Note: the PDK is modified. The flow below ran on ASAP7 with modified .lib files, in which the cells' delays, pin capacitances and power were randomly rescaled. The results are therefore not those of the original ASAP7. The other PDK files (.lef, .gds, wire RC) are unchanged.

File: config.mk
export PLATFORM = asap7
export DESIGN_NAME = logic8_arbiter_flat
export DESIGN_NICKNAME = d
export VERILOG_FILES = /design/src/rtl/logic8_arbiter_pkg.sv /design/src/rtl/logic8_arbiter_if.sv /design/src/rtl/logic8_unit.sv /design/src/rtl/logic8_arbiter.sv /design/src/flat_wrapper.sv
export SDC_FILE = /design/constraint.sdc
export NUM_CORES = 1
export LEC_CHECK = 0
export BC_NLDM_LIB_FILES = /design/modified/asap7sc7p5t_AO_RVT_FF_nldm_211120.lib /design/modified/asap7sc7p5t_INVBUF_RVT_FF_nldm_220122.lib /design/modified/asap7sc7p5t_OA_RVT_FF_nldm_211120.lib /design/modified/asap7sc7p5t_SIMPLE_RVT_FF_nldm_211120.lib /design/modified/asap7sc7p5t_SEQ_RVT_FF_nldm_220123.lib
export BUFFER_PORTS_ARGS = -buffer_cell BUFx2_ASAP7_75t_R
export CAP_MARGIN = 20
export CORE_AREA = 1 1 9.1 9.3
export CORNER = BC
export CTS_CLUSTER_DIAMETER = 8
export DETAILED_ROUTE_END_ITERATION = 7
export DIE_AREA = 0 0 10.1 10.3
export PLACE_DENSITY = 0.79
export RECOVER_POWER = 25
export SETUP_SLACK_MARGIN = 10.0
export SYNTH_ARGS = -nofsm -noshare
export SYNTH_HDL_FRONTEND = slang
export SYNTH_SLANG_ARGS = --single-unit
export TNS_END_PERCENT = 100
File: constraint.sdc
# times in ps, capacitances in fF
create_clock -name clk -period 414 [get_ports clk]
set_input_delay 41.4 -clock clk [delete_from_list [all_inputs] [get_ports clk]]
set_output_delay 41.4 -clock clk [all_outputs]
set_load 2 [all_outputs]
File: src/rtl/logic8_arbiter_pkg.sv
// rtl/logic8_arbiter_pkg.sv - shared op and FSM state encodings for logic8_arbiter
package logic8_arbiter_pkg;

    typedef enum logic [1:0] {
        OP_OR  = 2'b00,
        OP_AND = 2'b01,
        OP_XOR = 2'b10,
        OP_NOT = 2'b11
    } op_e;

    typedef enum logic {
        ST_IDLE = 1'b0,
        ST_HOLD = 1'b1
    } state_e;

endpackage

File: src/rtl/logic8_arbiter_if.sv
// rtl/logic8_arbiter_if.sv - request/result bundle between two requesters, consumer and arbiter
interface logic8_arbiter_if #(
    parameter int WIDTH = 8
);
    logic [1:0]       reqValid;
    logic [1:0]       reqReady;
    logic [WIDTH-1:0] inA0;
    logic [WIDTH-1:0] inB0;
    logic [WIDTH-1:0] inA1;
    logic [WIDTH-1:0] inB1;
    logic [1:0]       op0;
    logic [1:0]       op1;
    logic [WIDTH-1:0] out;
    logic             outValid;
    logic             outId;
    logic             outReady;
    logic [7:0]       grantCount0;
    logic [7:0]       grantCount1;

    modport slave (
        input  reqValid, inA0, inB0, inA1, inB1, op0, op1, outReady,
        output reqReady, out, outValid, outId, grantCount0, grantCount1
    );

    modport master (
        output reqValid, inA0, inB0, inA1, inB1, op0, op1, outReady,
        input  reqReady, out, outValid, outId, grantCount0, grantCount1
    );
endinterface

File: src/rtl/logic8_unit.sv
// rtl/logic8_unit.sv - combinational WIDTH-bit bitwise logic unit
module logic8_unit
    import logic8_arbiter_pkg::*;
#(
    parameter int WIDTH = 8
) (
    input  logic [WIDTH-1:0] inA,
    input  logic [WIDTH-1:0] inB,
    input  logic [1:0]       op,
    output logic [WIDTH-1:0] out
);

    always_comb begin
        out = '0;
        case (op_e'(op))
            OP_OR:  out = inA | inB;
            OP_AND: out = inA & inB;
            OP_XOR: out = inA ^ inB;
            OP_NOT: out = ~inA;
        endcase
    end

endmodule

File: src/rtl/logic8_arbiter.sv
// rtl/logic8_arbiter.sv - round-robin share of one logic unit between two requesters
module logic8_arbiter
    import logic8_arbiter_pkg::*;
#(
    parameter int WIDTH = 8
) (
    input  logic            clk,
    input  logic            resetN,
    logic8_arbiter_if.slave bus
);

    state_e           state_q, state_d;
    logic             ptr_q, ptr_d;
    logic [WIDTH-1:0] out_q, out_d;
    logic             id_q, id_d;
    logic [7:0]       cnt0_q, cnt0_d;
    logic [7:0]       cnt1_q, cnt1_d;

    logic             grant0, grant1;
    logic [WIDTH-1:0] unit_a, unit_b, unit_out;
    logic [1:0]       unit_op;

    // Grant only from IDLE and never while reset is held; ptr_q names the preferred requester.
    always_comb begin
        grant0 = 1'b0;
        grant1 = 1'b0;
        if (resetN && state_q == ST_IDLE) begin
            if (bus.reqValid[0] && (!ptr_q || !bus.reqValid[1])) begin
                grant0 = 1'b1;
            end else if (bus.reqValid[1]) begin
                grant1 = 1'b1;
            end
        end
    end

    assign unit_a  = grant1 ? bus.inA1 : bus.inA0;
    assign unit_b  = grant1 ? bus.inB1 : bus.inB0;
    assign unit_op = grant1 ? bus.op1  : bus.op0;

    logic8_unit #(.WIDTH(WIDTH)) u_unit (
        .inA (unit_a),
        .inB (unit_b),
        .op  (unit_op),
        .out (unit_out)
    );

    always_comb begin
        state_d = state_q;
        ptr_d   = ptr_q;
        out_d   = out_q;
        id_d    = id_q;
        cnt0_d  = cnt0_q;
        cnt1_d  = cnt1_q;
        case (state_q)
            ST_IDLE: begin
                if (grant0 || grant1) begin
                    state_d = ST_HOLD;
                    out_d   = unit_out;
                    id_d    = grant1;
                    ptr_d   = grant0;
                    if (grant0) begin
                        cnt0_d = cnt0_q + 8'd1;
                    end else begin
                        cnt1_d = cnt1_q + 8'd1;
                    end
                end
            end
            ST_HOLD: begin
                if (bus.outReady) begin
                    state_d = ST_IDLE;
                end
            end
            default: state_d = ST_IDLE;
        endcase
    end

    always_ff @(posedge clk) begin
        if (!resetN) begin
            state_q <= ST_IDLE;
            ptr_q   <= 1'b0;
            out_q   <= '0;
            id_q    <= 1'b0;
            cnt0_q  <= 8'd0;
            cnt1_q  <= 8'd0;
        end else begin
            state_q <= state_d;
            ptr_q   <= ptr_d;
            out_q   <= out_d;
            id_q    <= id_d;
            cnt0_q  <= cnt0_d;
            cnt1_q  <= cnt1_d;
        end
    end

    assign bus.reqReady    = {grant1, grant0};
    assign bus.out         = out_q;
    assign bus.outValid    = (state_q == ST_HOLD);
    assign bus.outId       = id_q;
    assign bus.grantCount0 = cnt0_q;
    assign bus.grantCount1 = cnt1_q;

endmodule

File: src/flat_wrapper.sv
// flat-port wrapper written by rule: the top's interface ports become plain ports
module logic8_arbiter_flat import logic8_arbiter_pkg::*;
#(
    parameter int WIDTH = 8
)
  (clk, resetN, bus_reqValid, bus_inA0, bus_inB0, bus_inA1, bus_inB1, bus_op0, bus_op1, bus_outReady, bus_reqReady, bus_out, bus_outValid, bus_outId, bus_grantCount0, bus_grantCount1);
  logic8_arbiter_if #(.WIDTH(WIDTH)) bus_i ();
  input  logic clk;
  input  logic resetN;
  input wire logic [$bits(bus_i.reqValid)-1:0] bus_reqValid;
  input wire logic [$bits(bus_i.inA0)-1:0] bus_inA0;
  input wire logic [$bits(bus_i.inB0)-1:0] bus_inB0;
  input wire logic [$bits(bus_i.inA1)-1:0] bus_inA1;
  input wire logic [$bits(bus_i.inB1)-1:0] bus_inB1;
  input wire logic [$bits(bus_i.op0)-1:0] bus_op0;
  input wire logic [$bits(bus_i.op1)-1:0] bus_op1;
  input wire logic [$bits(bus_i.outReady)-1:0] bus_outReady;
  output wire logic [$bits(bus_i.reqReady)-1:0] bus_reqReady;
  output wire logic [$bits(bus_i.out)-1:0] bus_out;
  output wire logic [$bits(bus_i.outValid)-1:0] bus_outValid;
  output wire logic [$bits(bus_i.outId)-1:0] bus_outId;
  output wire logic [$bits(bus_i.grantCount0)-1:0] bus_grantCount0;
  output wire logic [$bits(bus_i.grantCount1)-1:0] bus_grantCount1;
  assign bus_i.reqValid = bus_reqValid;
  assign bus_i.inA0 = bus_inA0;
  assign bus_i.inB0 = bus_inB0;
  assign bus_i.inA1 = bus_inA1;
  assign bus_i.inB1 = bus_inB1;
  assign bus_i.op0 = bus_op0;
  assign bus_i.op1 = bus_op1;
  assign bus_i.outReady = bus_outReady;
  assign bus_reqReady = bus_i.reqReady;
  assign bus_out = bus_i.out;
  assign bus_outValid = bus_i.outValid;
  assign bus_outId = bus_i.outId;
  assign bus_grantCount0 = bus_i.grantCount0;
  assign bus_grantCount1 = bus_i.grantCount1;
  logic8_arbiter #(.WIDTH(WIDTH)) u_core (.clk(clk), .resetN(resetN), .bus(bus_i));
endmodule
File: asap7_excerpts/config.mk
# From asap7/config.mk (excerpt)
# A value set with ?= is a default, which the design's own settings replace.
export DONT_USE_CELLS          = *x1p*_ASAP7* *xp*_ASAP7*
export DONT_USE_CELLS          += SDF* ICG*
export PLACE_DENSITY ?= 0.60
export MIN_ROUTING_LAYER       ?= M2
export MIN_CLK_ROUTING_LAYER   ?= M4
export MAX_ROUTING_LAYER       ?= M7
File: asap7_excerpts/tech.lef
# From asap7/lef/asap7_tech_1x_201209.lef (excerpt)
LAYER M1
  TYPE ROUTING ;
  DIRECTION VERTICAL ;
  PITCH 0.036 ;
  WIDTH 0.018 ;
END M1
LAYER M2
  TYPE ROUTING ;
  DIRECTION HORIZONTAL ;
  WIDTH 0.018 ;
  PITCH 0.045 0.036 ;
END M2
LAYER M3
  TYPE ROUTING ;
  DIRECTION VERTICAL ;
  PITCH 0.036 ;
  WIDTH 0.018 ;
END M3
LAYER M4
  TYPE ROUTING ;
  DIRECTION HORIZONTAL ;
  PITCH 0.048 ;
  WIDTH 0.024 ;
END M4
LAYER M5
  TYPE ROUTING ;
  DIRECTION VERTICAL ;
  PITCH 0.048 ;
  WIDTH 0.024 ;
END M5
LAYER M6
  TYPE ROUTING ;
  DIRECTION HORIZONTAL ;
  PITCH 0.064 ;
  WIDTH 0.032 ;
END M6
LAYER M7
  TYPE ROUTING ;
  DIRECTION VERTICAL ;
  PITCH 0.064 ;
  WIDTH 0.032 ;
  TYPE ROUTING ;
  DIRECTION VERTICAL ;
END M7
# From asap7/lef/asap7sc7p5t_28_R_1x_220121a.lef (excerpt)
SITE asap7sc7p5t
  CLASS CORE ;
  SIZE 0.054 BY 0.270 ;
END asap7sc7p5t
File: asap7_excerpts/setRC.tcl
# From asap7/setRC.tcl (excerpt)
# kohm/um and fF/um, for estimates until the routed wires are extracted.
set_layer_rc -layer M2 -resistance 4.62311E-02 -capacitance 1.84542E-01
set_layer_rc -layer M3 -resistance 3.63251E-02 -capacitance 1.53955E-01
set_layer_rc -layer M4 -resistance 2.03083E-02 -capacitance 1.89434E-01
set_layer_rc -layer M5 -resistance 1.93005E-02 -capacitance 1.71593E-01
set_layer_rc -layer M6 -resistance 1.18619E-02 -capacitance 1.76146E-01
set_layer_rc -layer M7 -resistance 1.25311E-02 -capacitance 1.47030E-01
set_wire_rc -signal -resistance 3.23151E-02 -capacitance 1.73323E-01
set_wire_rc -clock -resistance 5.13971E-02 -capacitance 1.44549E-01
File: asap7_excerpts/modified/cells.lib
/* modified .lib (not the original values) */
/* An excerpt, not the whole library; the values are the modified ones that the flow read. Cells:
   for some kinds of gate, the type with the most instances after synthesis of run 1. Some cells of
   the worst setup path after synthesis of run 1 are included. Some of that path's arcs have their
   delay table, with only the index points near the path's slews and loads. Further tables are
   examples, with their first few index points only. All files have the units and conditions of the
   first. Everything else is left out. */
/* /design/modified/asap7sc7p5t_AO_RVT_FF_nldm_211120.lib (modified) */
library (asap7sc7p5t_AO_RVT_FF_nldm_211120) {
  delay_model : table_lookup;
  capacitive_load_unit (1,ff);
  leakage_power_unit : "1pW";
  time_unit : "1ps";
  voltage_unit : "1V";
  nom_voltage : 0.77;
  lu_table_template (delay_template_7x7_x1) {
    variable_1 : input_net_transition;
    variable_2 : total_output_net_capacitance;
  }
  cell (AO21x1_ASAP7_75t_R) {
    area : 0.08748;
    leakage_power () {
      value : 106.62;
    }
    pin (Y) {
      direction : output;
      function : "(A1 * A2) + (B)";
      timing () {
        related_pin : "A1";
        timing_sense : positive_unate;
        timing_type : combinational;
        cell_rise (delay_template_7x7_x1) {
          index_1 ("5, 10");
          index_2 ("0.72, 1.44, 2.88");
          values ( \
            "11.3211, 13.4096, 17.1504", \
            "12.1272, 14.2191, 17.9549" \
          );
        }
      }
    }
    pin (A1) {
      direction : input;
      capacitance : 0.496006;
    }
    pin (A2) {
      direction : input;
      capacitance : 0.507338;
    }
    pin (B) {
      direction : input;
      capacitance : 0.50757;
    }
  }
}
/* /design/modified/asap7sc7p5t_INVBUF_RVT_FF_nldm_220122.lib (modified) */
library (asap7sc7p5t_INVBUF_RVT_FF_nldm_211120) {
  lu_table_template (delay_template_7x7_x1) {
    variable_1 : input_net_transition;
    variable_2 : total_output_net_capacitance;
  }
  cell (BUFx2_ASAP7_75t_R) {
    area : 0.0729;
    leakage_power () {
      value : 93.0671;
    }
    pin (Y) {
      direction : output;
      function : "A";
      timing () {
        related_pin : "A";
        timing_sense : positive_unate;
        timing_type : combinational;
        cell_rise (delay_template_7x7_x1) {
          index_1 ("5, 10");
          index_2 ("2.88, 5.76, 11.52");
          values ( \
            "11.5108, 14.6276, 20.5252", \
            "12.6782, 15.797, 21.6935" \
          );
        }
      }
    }
    pin (A) {
      direction : input;
      capacitance : 0.542419;
    }
  }
  cell (INVx1_ASAP7_75t_R) {
    area : 0.04374;
    leakage_power () {
      value : 58.383;
    }
    pin (Y) {
      direction : output;
      function : "!A";
      timing () {
        related_pin : "A";
        timing_sense : negative_unate;
        timing_type : combinational;
        cell_rise (delay_template_7x7_x1) {
          index_1 ("5, 10, 20");
          index_2 ("0.72, 1.44, 2.88");
          values ( \
            "3.08884, 4.26332, 6.56316", \
            "3.96784, 5.26345, 7.55292", \
            "5.2118, 6.93276, 9.64458" \
          );
        }
      }
    }
    pin (A) {
      direction : input;
      capacitance : 0.717902;
    }
  }
}
/* /design/modified/asap7sc7p5t_OA_RVT_FF_nldm_211120.lib (modified) */
library (asap7sc7p5t_OA_RVT_FF_nldm_211120) {
  lu_table_template (delay_template_7x7_x1) {
    variable_1 : input_net_transition;
    variable_2 : total_output_net_capacitance;
  }
  cell (OA21x2_ASAP7_75t_R) {
    area : 0.10206;
    leakage_power () {
      value : 201.268;
    }
    pin (Y) {
      direction : output;
      function : "(A1 * B) + (A2 * B)";
      timing () {
        related_pin : "A1";
        timing_sense : positive_unate;
        timing_type : combinational;
        cell_rise (delay_template_7x7_x1) {
          index_1 ("5, 10");
          index_2 ("1.44, 2.88");
          values ( \
            "13.8865, 16.1333", \
            "15.184, 17.4314" \
          );
        }
      }
    }
    pin (A1) {
      direction : input;
      capacitance : 0.69256;
    }
    pin (A2) {
      direction : input;
      capacitance : 0.726309;
    }
    pin (B) {
      direction : input;
      capacitance : 0.71268;
    }
  }
}
/* /design/modified/asap7sc7p5t_SIMPLE_RVT_FF_nldm_211120.lib (modified) */
library (asap7sc7p5t_SIMPLE_RVT_FF_nldm_250407) {
  lu_table_template (delay_template_7x7) {
    variable_1 : input_net_transition;
    variable_2 : total_output_net_capacitance;
  }
  power_lut_template (power_template_7x7) {
    variable_1 : input_transition_time;
    variable_2 : total_output_net_capacitance;
  }
  cell (AND2x2_ASAP7_75t_R) {
    area : 0.08748;
    pin (Y) {
      direction : output;
      function : "(A * B)";
      timing () {
        related_pin : "B";
        timing_sense : positive_unate;
        timing_type : combinational;
        cell_rise (delay_template_7x7) {
          index_1 ("5, 10");
          index_2 ("1.44, 2.88");
          values ( \
            "12.8063, 15.0163", \
            "14.0865, 16.287" \
          );
        }
      }
    }
    pin (A) {
      direction : input;
      capacitance : 0.469387;
    }
    pin (B) {
      direction : input;
      capacitance : 0.478919;
    }
  }
  cell (AND4x1_ASAP7_75t_R) {
    area : 0.10206;
    cell_leakage_power : 87.0141;
    leakage_power () {
      value : 87.0141;
    }
    pin (Y) {
      direction : output;
      function : "(A * B * C * D)";
      internal_power () {
        related_pin : "D";
        rise_power (power_template_7x7) {
          index_1 ("5, 10");
          index_2 ("0.72, 1.44");
          values ( \
            "0.415728, 0.423603", \
            "0.405043, 0.412767" \
          );
        }
      }
    }
    pin (A) {
      direction : input;
      capacitance : 0.5458;
    }
    pin (B) {
      direction : input;
      capacitance : 0.509503;
    }
    pin (C) {
      direction : input;
      capacitance : 0.508052;
    }
    pin (D) {
      direction : input;
      capacitance : 0.522946;
    }
  }
  cell (NAND2x1_ASAP7_75t_R) {
    area : 0.08748;
    cell_leakage_power : 106.613;
    leakage_power () {
      value : 106.613;
    }
    pin (Y) {
      direction : output;
      function : "(!A) + (!B)";
    }
    pin (A) {
      direction : input;
      capacitance : 1.03582;
    }
    pin (B) {
      direction : input;
      capacitance : 1.03733;
    }
  }
  cell (NAND3x1_ASAP7_75t_R) {
    area : 0.16038;
    pin (Y) {
      direction : output;
      function : "(!A) + (!B) + (!C)";
      timing () {
        related_pin : "C";
        timing_sense : negative_unate;
        timing_type : combinational;
        cell_fall (delay_template_7x7) {
          index_1 ("5, 10, 20");
          index_2 ("1.44, 2.88");
          values ( \
            "6.45253, 8.68382", \
            "7.13302, 9.38145", \
            "7.99274, 10.416" \
          );
        }
      }
    }
    pin (A) {
      direction : input;
      capacitance : 1.36385;
    }
    pin (B) {
      direction : input;
      capacitance : 1.32668;
    }
    pin (C) {
      direction : input;
      capacitance : 1.28007;
    }
  }
  cell (NOR2x1_ASAP7_75t_R) {
    area : 0.08748;
    cell_leakage_power : 73.8554;
    leakage_power () {
      value : 73.8554;
    }
    pin (Y) {
      direction : output;
      function : "(!A * !B)";
      timing () {
        related_pin : "A";
        timing_sense : negative_unate;
        timing_type : combinational;
        cell_rise (delay_template_7x7) {
          index_1 ("5, 10");
          index_2 ("0.72, 1.44");
          values ( \
            "4.39324, 5.61638", \
            "5.18236, 6.44454" \
          );
        }
      }
    }
    pin (A) {
      direction : input;
      capacitance : 1.13302;
    }
    pin (B) {
      direction : input;
      capacitance : 1.14836;
    }
  }
  cell (OR3x1_ASAP7_75t_R) {
    area : 0.08748;
    cell_leakage_power : 107.754;
    leakage_power () {
      value : 107.754;
    }
    pin (Y) {
      direction : output;
      function : "(A) + (B) + (C)";
    }
    pin (A) {
      direction : input;
      capacitance : 0.509882;
    }
    pin (B) {
      direction : input;
      capacitance : 0.478286;
    }
    pin (C) {
      direction : input;
      capacitance : 0.504089;
    }
  }
  cell (OR5x1_ASAP7_75t_R) {
    area : 0.11664;
    pin (Y) {
      direction : output;
      function : "(A) + (B) + (C) + (D) + (E)";
      timing () {
        related_pin : "E";
        timing_sense : positive_unate;
        timing_type : combinational;
        cell_fall (delay_template_7x7) {
          index_1 ("10, 20");
          index_2 ("1.44, 2.88");
          values ( \
            "23.0822, 26.4378", \
            "24.0292, 27.3801" \
          );
        }
      }
    }
    pin (A) {
      direction : input;
      capacitance : 0.442525;
    }
    pin (B) {
      direction : input;
      capacitance : 0.407533;
    }
    pin (C) {
      direction : input;
      capacitance : 0.40597;
    }
    pin (D) {
      direction : input;
      capacitance : 0.406286;
    }
    pin (E) {
      direction : input;
      capacitance : 0.438086;
    }
  }
  cell (XNOR2x2_ASAP7_75t_R) {
    area : 0.16038;
    pin (Y) {
      direction : output;
      function : "(A * B) + (!A * !B)";
      timing () {
        related_pin : "B";
        timing_sense : non_unate;
        timing_type : combinational;
        cell_rise (delay_template_7x7) {
          index_1 ("10, 20");
          index_2 ("1.44, 2.88, 5.76");
          values ( \
            "12.6138, 13.9282, 16.287", \
            "14.1417, 15.4553, 17.8159" \
          );
        }
      }
    }
    pin (A) {
      direction : input;
      capacitance : 1.13635;
    }
    pin (B) {
      direction : input;
      capacitance : 1.06506;
    }
  }
  cell (XOR2x2_ASAP7_75t_R) {
    area : 0.16038;
    cell_leakage_power : 272.856;
    leakage_power () {
      value : 272.856;
    }
    pin (Y) {
      direction : output;
      function : "(A * !B) + (!A * B)";
      internal_power () {
        related_pin : "B";
        rise_power (power_template_7x7) {
          index_1 ("5, 10, 20");
          index_2 ("1.44, 2.88, 5.76");
          values ( \
            "1.11579, 1.12745, 1.14668", \
            "1.10523, 1.11924, 1.13445", \
            "1.09925, 1.11239, 1.12943" \
          );
        }
      }
    }
    pin (A) {
      direction : input;
      capacitance : 1.04562;
    }
    pin (B) {
      direction : input;
      capacitance : 1.13583;
    }
  }
}
/* /design/modified/asap7sc7p5t_SEQ_RVT_FF_nldm_220123.lib (modified) */
library (asap7sc7p5t_SEQ_RVT_FF_nldm_220123) {
  lu_table_template (delay_template_7x7) {
    variable_1 : input_net_transition;
    variable_2 : total_output_net_capacitance;
  }
  power_lut_template (passive_power_template_7x1) {
    variable_1 : input_transition_time;
  }
  cell (DFFHQNx1_ASAP7_75t_R) {
    area : 0.2916;
    leakage_power () {
      value : 227.554;
    }
    pin (QN) {
      direction : output;
      function : "IQN";
      timing () {
        related_pin : "CLK";
        timing_sense : non_unate;
        timing_type : rising_edge;
        cell_rise (delay_template_7x7) {
          index_1 ("5, 10, 20");
          index_2 ("0.72, 1.44");
          values ( \
            "25.3162, 27.8147", \
            "26.4959, 28.9645", \
            "28.4188, 30.9188" \
          );
        }
      }
    }
    pin (CLK) {
      direction : input;
      capacitance : 0.443708;
      internal_power () {
        when : "(!D * !QN)";
        fall_power (passive_power_template_7x1) {
          index_1 ("5, 10");
          values ( \
            "0.576651, 0.571996" \
          );
        }
      }
    }
    pin (D) {
      direction : input;
      capacitance : 0.528147;
    }
    ff (IQN,IQNN) {
      clocked_on : "CLK";
      next_state : "!D";
    }
  }
}
The following results are with the modified .lib, not the original.
* Cells and area after synthesis of run 1, for the excerpt's cell types *
instances and area
  cell              count  area of all instances (µm²)
  INVx1             34     1.487
  DFFHQNx1          27     7.873
  AND4x1            22     2.245
  OA21x2            20     2.041
  AO21x1            19     1.662
  AND2x2            18     1.575
  XOR2x2            14     2.245
  OR3x1             10     0.875
  BUFx2             8      0.583
  XNOR2x2           6      0.962
  NAND2x1           5      0.437
  OR5x1             3      0.350
  NOR2x1            2      0.175
  NAND3x1           1      0.160
  other types (12)  56     5.832
  total             245    28.504

* Slew, load and delay along the worst setup path after synthesis of run 1 *
Ideal clock, no wire load.

start of the path
  path kind = in2reg
  arrival at the input port = 41.4 ps

arc by arc
  cell     pins    edge in and out  input transition (ps)  output load (fF)  arc delay (ps)  output arrival (ps)
  BUFx2    A to Y  rise to rise     0.0                    7.35              15.1            56.5
  NAND3x1  C to Y  rise to fall     18.7                   1.49              8.0             64.4
  OR4x1    C to Y  fall to fall     9.6                    3.42              22.7            87.1
  OR5x1    E to Y  fall to fall     15.1                   1.49              23.7            110.8
  XNOR2x2  B to Y  fall to rise     10.1                   0.48              11.8            122.6
  AND2x2   B to Y  rise to rise     3.6                    0.53              11.0            133.6

at the end point
  data arrival time = 133.6 ps
  data required time = 402.8 ps
  path slack = 269.2 ps

The following results are with the modified .lib, not the original.
==> summary.txt, run 1 <==
Route
  – Drc violations: 0
  – Avg WL per Cell: 1.60 um
  – Total wire length: 578 um
  – DR vias: 2335
  – Post-route ant nets: 0
  – Iteration-0 DRC Markers: 42
  – Via density: 6.45
  – DRT Pass-1 Iters: 2

Floorplanning
  – Initial Utilization: 43.7%
  – # rows: 30
  – # IOs: 69
  – Die area: 104 um^2
  – Die Width: 10.1 um
  – DIE HEIGHT: 10.3 um
  – Placeable Area: 65.2 um^2

Hold path
  – WHS Path Cells: 3
  – Worst min path class: in -> reg
  – Worst Hold Launch: bus_outReady
  – Hold Path End: u_core.bus.outValid$_SDFF_PN0_

CTS
  – Hold Buf Count CTS: 0
  – CTS H-Tree Depth: 1
  – CTS buffer count: 3
  – Clock root buffer master: BUFx2
  – Resized cells post-CTS: 0
  – CTS tree: built
  – Clk pin slew, worst setup/hold paths: 24 ps
  – Max clock buf depth: 2
  – Clock sinks: 27
  – Setup Buffers After CTS: 0
  – Worst-Skew Late Latency: 27 ps

Synthesis
  – Synthesized netlist cell count: 245
  – Syn avg cell area: 0.116 um^2
  – Post-synthesis xor/xnor area fraction: 11.3%
  – Adder-cell share of the synthesized area: 0%
  – Syn_nets: 286
  – Yosys cell types: 26
  – Seq cells post-synth: 27
  – Synthesized area: 28.5 um^2
  – Synth area leaders: DFFHQNx1, AND4x1, XOR2x2
  – Synth top area share: 27.6%
  – Syn. warnings: 1
  – Post-synthesis compound-gate area fraction: 21.7%
  – Sequential cell area fraction in the yosys report: 27.6%
  – Post-synthesis simple-gate area fraction: 29.2%
  – Cell taking the most area after synthesis: DFFHQNx1
  – Main combinational cell family by area after synthesis: simple AND/OR/NAND/NOR gates

Worst setup path
  – Worst-path cell chain: AND3x1 > NAND2x2 > INVx3 > BUFx2
  – Worst setup EP type: primary output
  – Crit path arrival time: 186 ps
  – Slowest stage delay, CP: 51 ps
  – R2r endpoint: u_core.bus.out[0]$_SDFFE_PN0P_
  – Worst Path Max Fanout: 25
  – Crit start category: register
  – CP startpoint: u_core.bus.outValid$_SDFF_PN0_
  – CP Data Required Time: 373 ps
  – CP Class: reg -> out
  – Flop-to-flop setup slack: 213 ps
  – RR Startpoint: u_core.bus.outValid$_SDFF_PN0_
  – Worst path slowest cell: AND3x1
  – Reg2Reg Depth: 5

Global routing
  – Global-route wire length before repair: 938 um
  – Total track usage: 6.73%
  – Largest net degree at the start of global routing: 32
  – Vias in the first global route: 2253
  – Grt ovf: 0

Pwr
  – Pwr Density: 6100 mW/mm^2
  – Static Leak: 32.6 nW
  – Max VDD drop: 0.00152 V
  – Tot Pwr: 208 uW

Final layout
  – Filler cells: 366
  – # diodes: 0
  – Area Growth Syn to Fin: 19.7%
  – Nets: 344
  – Multi-input gate area: 17.7 um^2
  – Register area: 7.87 um^2
  – Ratio of cells with drive above 1 in the final layout: 46.7%

STA
  – Min Hold Slack: 28.4 ps
  – Worst-margin pin slew: 76.8 ps
  – Final Hold Viols: 0
  – Highest clock rate: 4400 MHz
  – Final Max Slew Viols: 0
  – Final setup violation count: 0
  – Final Cycle Share: 54.9%
  – Worst clock skew: 2.76 ps
  – Max_slew headroom: 76.0%
  – Fin crit period: 227 ps
  – Final setup TNS: 0 ps
  – Unrepaired setup endpoints after global routing: no

Outcome
  – Status: finished, final reports clean

Placed design
  – Port bufs: 68
  – Gp weighted congestion: 0.502
  – Post-DP HPWL: 462 um

Run
  – Max cap viols: 0
## power by group
group          switching, mW  internal, mW  total (mW)
combinational         0.0339        0.0474      0.0814
sequential           0.00283        0.0818      0.0847
clock                 0.0271        0.0151      0.0421
total                 0.0638         0.144       0.208
## layout make-up
| type | count | share of cell area (%) |
|---|---|---|
| multi-input cells | 168 | 51.9 |
| flip-flops and latches | 27 | 23.1 |
| repair buffers | 68 | 14.5 |
| well taps | 60 | 5.13 |
| inverters | 35 | 4.57 |
| clock buffers | 3 | 0.641 |
| clock inverters | 1 | 0.171 |
## logic make-up after synthesis
| group | count (synthesis) |
|---|---|
| buf+inv | 50 |
| compound gates | 60 |
| flops | 27 |
| xor+xnor | 20 |
| simple gates | 88 |
## worst max-delay path: cells and delay by family, from the launching register on
family                 cells  cell delay, ps
buffers and inverters      2              26
and+or+nand+nor            2              81
DFF                        1              46
## synthesized netlist by cell type
cell      number
OR2x2          4
NAND2x1        5
INVx3          1
NOR2x1         2
AND3x2         1
XOR2x2        14
BUFx6f         3
OA21x2        20
DFFHQNx1      27
OAI21x1       14
OR3x1         10
BUFx2          8
AND2x2        18
NAND2x2        1
NAND3x1        1
AND4x1        22
OR4x1          4
AO21x1        19
INVx1         34
XNOR2x2        6
AOI21x1        2
OR5x1          3
OA211x2        4
AO221x1        1
AND3x1        17
BUFx3          4
## state kept, by name, indices dropped and copies added (netlist names)
| signal | flops |
|---|---|
| u_core.bus.grantCount1 | 8 |
| u_core.bus.grantCount0 | 8 |
| u_core.bus.out | 8 |
| u_core.ptr_q | 1 |
| u_core.bus.outValid | 1 |
| u_core.bus.outId | 1 |
## placed cells by master (no fill, tap or decap), types with 5 or more instances in the layout
master	netlist	layout
AND2x2	18	18
AND3x1	17	17
AND4x1	22	22
AO21x1	19	19
BUFx2	8	71
DFFHQNx1	27	27
INVx1	34	34
NAND2x1	5	5
OA21x2	20	20
OAI21x1	14	14
OR3x1	10	10
XNOR2x2	6	6
XOR2x2	14	14
## per-layer routing
layer	wire length, um	GRT usage (%)	vias up
M7	0	0	-
M6	0	0	0
M5	41	3.46	0
M4	53	2.47	40
M3	277	13.0	119
M2	205	14.0	1222
M1	-	-	954
## worst max path at each step
stage,to,cells after the start
5_1_grt,bus_reqReady[1],4
4_1_cts,bus_reqReady[1],4
2_1_floorplan,u_core.bus.grantCount1[7]$_SDFFE_PN0P_,6
3_3_place_gp,u_core.bus.out[1]$_SDFFE_PN0P_,6
3_5_place_dp,u_core.bus.out[0]$_SDFFE_PN0P_,6
6_report,bus_reqReady[1],4
## through the flow
step / area, um^2 / util, % / std cells / worst slack, ps
2_1_floorplan: 28.5 / - / 245 / 269
3_3_place_gp: 33.8 / 51.9 / 358 / 188
3_5_place_dp: 33.8 / 51.9 / 358 / 184
4_1_cts: 34.1 / 52.3 / 362 / 190
5_1_grt: 34.1 / 52.3 / 362 / 181
6_report: 34.1 / 52.3 / 362 / 187
No activity file was read; power rests on OpenSTA's default activity.
==> run 2, diff against run 1 <==
==> constraint.sdc (replaced) <==
# times in ps, capacitances in fF
create_clock -name clk -period 210 [get_ports clk]
set_input_delay 21 -clock clk [delete_from_list [all_inputs] [get_ports clk]]
set_output_delay 21 -clock clk [all_outputs]
set_load 2 [all_outputs]
The following results are with the modified .lib, not the original.
==> summary.txt, run 2 (same netlist as run 1, synthesis figures left out) <==
Global routing
  – Grt ovf: 0 (unchanged)
  – Largest net degree at the start of global routing: 31 (-3.1%)
  – Total track usage: 6.88% (+0.15 points)
  – M2 global-route usage: 14.8% (+0.79 points)
  – GRT Max-Usage Layer: M2
  – Global-route wire length before repair: 958 um (+2.1%)
  – Vias in the first global route: 2249 (-0.18%)
  – GR Util M4: 2.51% (+0.040 points)
  – M3 Use GR: 13.1% (+0.059 points)

Placed design
  – Gp weighted congestion: 0.512 (+2.0%)
  – Post-DP HPWL: 465 um (+0.80%)
  – Placed cells: 362 (+1.1%)
  – Port bufs: 68 (unchanged)
  – Cell Area, Placed: 34.2 um^2 (+1.0%)

STA
  – Worst clock skew: 2.53 ps (-0.221 ps)
  – Worst-margin pin slew: 67.7 ps (-9.13 ps)
  – Final setup TNS: 0 ps (unchanged)
  – Min Hold Slack: 7.11 ps (-21.3 ps)
  – Final Cycle Share: 80.7%
  – Final setup violation count: 0 (unchanged)
  – Final Hold Viols: 0 (unchanged)
  – Highest clock rate: 5900 MHz
  – Unrepaired setup endpoints after global routing: no
  – Final Max Slew Viols: 0 (unchanged)
  – Max_slew headroom: 78.8% (+2.9 points)
  – Fin crit period: 169 ps

Run
  – Max cap viols: 0 (unchanged)

Final layout
  – Commonest non-fill, non-tap cells in the layout: BUFx2, INVx1, DFFHQNx1, AND4x1, OA21x2
  – Final non-filler cell total: 366 (+1.1%)
  – Nets: 348 (+1.2%)
  – Most common cell after layout, fill and taps aside: BUFx2
  – Design Area, Final: 34.5 um^2 (+1.1%)
  – Finished Core Util: 52.9% (+0.58 points)
  – Area Growth Syn to Fin: 21.0%
  – Ratio of cells with drive above 1 in the final layout: 47.4% (+0.70 points)
  – # diodes: 0 (unchanged)

Route
  – Avg WL per Cell: 1.59 um (-0.58%)
  – DR vias: 2325 (-0.43%)
  – DRT Pass-1 Iters: 3 (+1)
  – Iteration-0 DRC Markers: 42 (unchanged)
  – Drc violations: 0 (unchanged)
  – Routed M4 length: 55 um (+3.8%)
  – Post-route ant nets: 0 (unchanged)
  – Via density: 6.35 (-1.5%)
  – Length of routed wiring on M2: 217 um (+5.9%)
  – Total wire length: 581 um (+0.52%)
  – M3 routed wirelength: 271 um (-2.2%)

Floorplanning
  – Die area: 104 um^2 (unchanged)
  – Die Width: 10.1 um (unchanged)
  – # rows: 30 (unchanged)
  – Initial Utilization: 43.7% (unchanged)
  – DIE HEIGHT: 10.3 um (unchanged)
  – # IOs: 69 (unchanged)
  – Placeable Area: 65.2 um^2 (unchanged)

CTS
  – Setup Buffers After CTS: 0 (unchanged)
  – Worst-Skew Late Latency: 28 ps (about the same)
  – Clock sinks: 27 (unchanged)
  – Max clock buf depth: 2 (unchanged)
  – CTS tree: built
  – Resized cells post-CTS: 0 (unchanged)
  – CTS H-Tree Depth: 1 (unchanged)
  – Clock root buffer master: BUFx2
  – Clk pin slew, worst setup/hold paths: 26 ps (+2 ps)
  – CTS buffer count: 3 (unchanged)
  – Hold Buf Count CTS: 0 (unchanged)

Pwr
  – Pwr Density: 12300 mW/mm^2 (+100%)
  – Static Leak: 33.0 nW (+1.2%)
  – Max VDD drop: 0.00394 V (+160%)

Worst setup path
  – CP Data Required Time: 189 ps (-184 ps)
  – Crit start category: register
  – Worst setup EP type: primary output
  – CP Class: reg -> out
  – Crit path arrival time: 148 ps (-38 ps)
  – Worst Path Max Fanout: 25 (unchanged)

Hold path
  – Worst min path class: in -> reg

Outcome
  – Status: finished, final reports clean
run 2: cell types whose count changed in the layout (fill, tap and decap cells not counted), sizes merged:
cell  change
BUF       +4
run 2: cell type report:
class | count | area, um^2
clock buffer | 3 | 0.219
fill | 384 | 30.7
timing repair buffer | 72 | 5.29
inverter | 35 | 1.56
clock inverter | 1 | 0.102
multi-input combinational | 168 | 17.7
sequential | 27 | 7.87
tap | 60 | 1.75
run 2: worst paths after layout:
check,startpoint,endpoint,slack (ps),depth (start not counted)
setup reg to reg,u_core.ptr_q$_SDFFE_PN0P_,u_core.bus.out[1]$_SDFFE_PN0P_,44,5
setup / recovery,u_core.bus.outValid$_SDFF_PN0_,bus_reqReady[1],41,4
hold / removal,bus_outReady,u_core.bus.outValid$_SDFF_PN0_,7,3
hold reg to reg,u_core.bus.grantCount1[6]$_SDFFE_PN0P_,u_core.bus.grantCount1[6]$_SDFFE_PN0P_,37,2
run 2: through the flow:
step | total power [mW] | setup WS (ps)
global route | 0.436 | 33.8
CTS | 0.424 | 42.0
finish | 0.424 | 40.6
detailed placement | 0.338 | 37.5
global placement | 0.336 | 39.4
floorplan | 0.294 | 71.0
run 2: per-layer routing:
metal  up-vias  share of wire (%)
M1         962                  -
M2        1193                 37
M3         133                 47
M4          37                9.5
M5           0                6.4
M6           0                  0
M7           -                  0
run 2: critical path, stage by stage (launching register included):
cell      delay [ps]
DFFHQNx1          31
AND3x1            35
NAND2x2           25
INVx3             12
BUFx2             13
run 2: power breakdown:
part	internal (mW)	switching, mW	leakage [nW]
clock network	0.0330	0.0595	0.286
logic	0.0964	0.0688	26.1
registers	0.161	0.00435	6.66
==> run 3, diff against run 2 <==
==> constraint.sdc (replaced) <==
# times in ps, capacitances in fF
create_clock -name clk -period 160 [get_ports clk]
set_input_delay 16 -clock clk [delete_from_list [all_inputs] [get_ports clk]]
set_output_delay 16 -clock clk [all_outputs]
set_load 2 [all_outputs]
The following results are with the modified .lib, not the original.
==> summary.txt, run 3 (same netlist as run 1, synthesis figures left out) <==
Outcome
  – Status: finished, final reports clean

CTS
  – CTS tree: built
  – Worst-Skew Late Latency: 28 ps (about the same)
  – CTS H-Tree Depth: 1 (unchanged)
  – Hold Buf Count CTS: 0 (unchanged)
  – Clock root buffer master: BUFx2
  – Max clock buf depth: 2 (unchanged)
  – Clk pin slew, worst setup/hold paths: 26 ps (about the same)
  – Setup Buffers After CTS: 0 (unchanged)
  – Clock sinks: 27 (unchanged)
  – CTS buffer count: 3 (unchanged)

Worst setup path
  – CP Data Required Time: 182 ps (-7 ps)
  – CP Class: reg -> reg
  – Worst setup EP type: register
  – Crit path arrival time: 164 ps (+16 ps)
  – Reg2Reg Depth: 5 (unchanged)
  – Worst Path Max Fanout: 7 (-72%)
  – Crit start category: register

Final layout
  – Nets: 352 (+1.1%)
  – Design Area, Final: 35.0 um^2 (+1.4%)
  – Area Growth Syn to Fin: 22.7%
  – Register area: 7.87 um^2 (unchanged)
  – Multi-input gate area: 17.8 um^2 (+0.41%)
  – Finished Core Util: 53.6% (+0.72 points)
  – Ratio of cells with drive above 1 in the final layout: 48.7% (+1.3 points)
  – Final non-filler cell total: 370 (+1.1%)
  – Commonest non-fill, non-tap cells in the layout: BUFx2, INVx1, DFFHQNx1, AND4x1, OA21x2
  – Filler cells: 362 (-5.7%)
  – # diodes: 0 (unchanged)
  – Most common cell after layout, fill and taps aside: BUFx2

Global routing
  – Vias in the first global route: 2292 (+1.9%)
  – GR Util M4: 2.11% (-0.40 points)
  – Total track usage: 6.99% (+0.11 points)
  – M2 global-route usage: 15.0% (+0.21 points)
  – M3 Use GR: 13.5% (+0.41 points)
  – GRT Max-Usage Layer: M2
  – Largest net degree at the start of global routing: 17 (-45%)
  – Grt ovf: 0 (unchanged)
  – Global-route wire length before repair: 970 um (+1.3%)

Floorplanning
  – # IOs: 69 (unchanged)
  – # rows: 30 (unchanged)
  – DIE HEIGHT: 10.3 um (unchanged)
  – Placeable Area: 65.2 um^2 (unchanged)
  – Die area: 104 um^2 (unchanged)
  – Initial Utilization: 43.7% (unchanged)
  – Die Width: 10.1 um (unchanged)

Pwr
  – Static Leak: 33.5 nW (+1.6%)
  – Max VDD drop: 0.00484 V (+23%)
  – Pwr Density: 15900 mW/mm^2 (+29%)

STA
  – Final Hold Viols: 0 (unchanged)
  – Worst clock skew: 3.45 ps (+0.919 ps)
  – Final setup violation count: 0 (unchanged)
  – Final Cycle Share: 89.1%
  – Fin crit period: 142 ps
  – Max_slew headroom: 80.2% (+1.3 points)
  – Final setup TNS: 0 ps (unchanged)
  – Min Hold Slack: 1.55 ps (-5.56 ps)
  – Highest clock rate: 7020 MHz
  – Final Max Slew Viols: 0 (unchanged)
  – Worst-margin pin slew: 63.5 ps (-4.19 ps)
  – Unrepaired setup endpoints after global routing: no

Route
  – Total wire length: 587 um (+1.0%)
  – Drc violations: 0 (unchanged)
  – DRT Pass-1 Iters: 2 (-1)
  – Iteration-0 DRC Markers: 63 (+50%)
  – Avg WL per Cell: 1.59 um (about the same)
  – DR vias: 2388 (+2.7%)
  – Post-route ant nets: 0 (unchanged)
  – Via density: 6.45 (+1.6%)

Hold path
  – Worst min path class: in -> reg
  – WHS Path Cells: 3 (unchanged)

Placed design
  – Gp weighted congestion: 0.504 (-1.5%)
  – Post-DP HPWL: 481 um (+3.3%)
  – Placed cells: 366 (+1.1%)
  – Port bufs: 68 (unchanged)
  – Cell Area, Placed: 34.6 um^2 (+1.2%)

Run
  – Max cap viols: 0 (unchanged)
run 3: cell types whose count changed in the layout (fill, tap and decap cells not counted), sizes merged:
cell	before	now
BUF	75	79
run 3: cell type report:
cell class	count	share of cell area (%)
Clock inverter	1	0.209
Multi-Input combinational cell	168	50.8
Timing Repair Buffer	76	16.3
Inverter	35	4.46
Clock buffer	3	0.626
Sequential cell	27	22.5
Tap cell	60	5.00
run 3: power by group:
group	leakage [nW]	internal, mW	switching, mW	total [mW]
Combinational	26.7	0.132	0.0906	0.222
Sequential	6.66	0.212	0.00636	0.218
Clock	0.227	0.0407	0.0739	0.115
run 3: critical path: stages, from the launching register on:
cell      delay, ps
DFFHQNx1         35
AND3x2           25
AND4x1           22
AOI21x1          23
OAI21x1          14
OA21x2           16
run 3: path summary, 6_finish.rpt:
path,startpoint,end,slack [ps]
setup / recovery,u_core.bus.outValid$_SDFF_PN0_,u_core.bus.out[7]$_SDFFE_PN0P_,18
hold / removal,bus_outReady,u_core.bus.outValid$_SDFF_PN0_,2
hold reg to reg,u_core.bus.grantCount1[6]$_SDFFE_PN0P_,u_core.bus.grantCount1[6]$_SDFFE_PN0P_,36
setup reg to reg,u_core.bus.outValid$_SDFF_PN0_,u_core.bus.out[7]$_SDFFE_PN0P_,18
run 3: routing by layer:
layer / up-vias / routed length, um / part of all wire [%]
M3: 154 / 274 / 47
M2: 1225 / 209 / 36
M7: - / 0 / 0
M5: 0 / 41 / 7.0
M4: 39 / 61 / 10
M1: 970 / - / -
M6: 0 / 0 / 0
run 3: through the flow:
step	setup slack, ps	total power [mW]
after global routing	12.9	0.573
final	17.5	0.555
after floorplan	21.0	0.385
after detailed placement	12.1	0.448
after CTS	12.2	0.557
after global placement	15.2	0.447
run 3: what timing repair did:
action,4_1_cts,5_1_grt
hold endpoints to repair,0,0
gates resized for setup,0,2
endpoints found under the setup margin,0,8
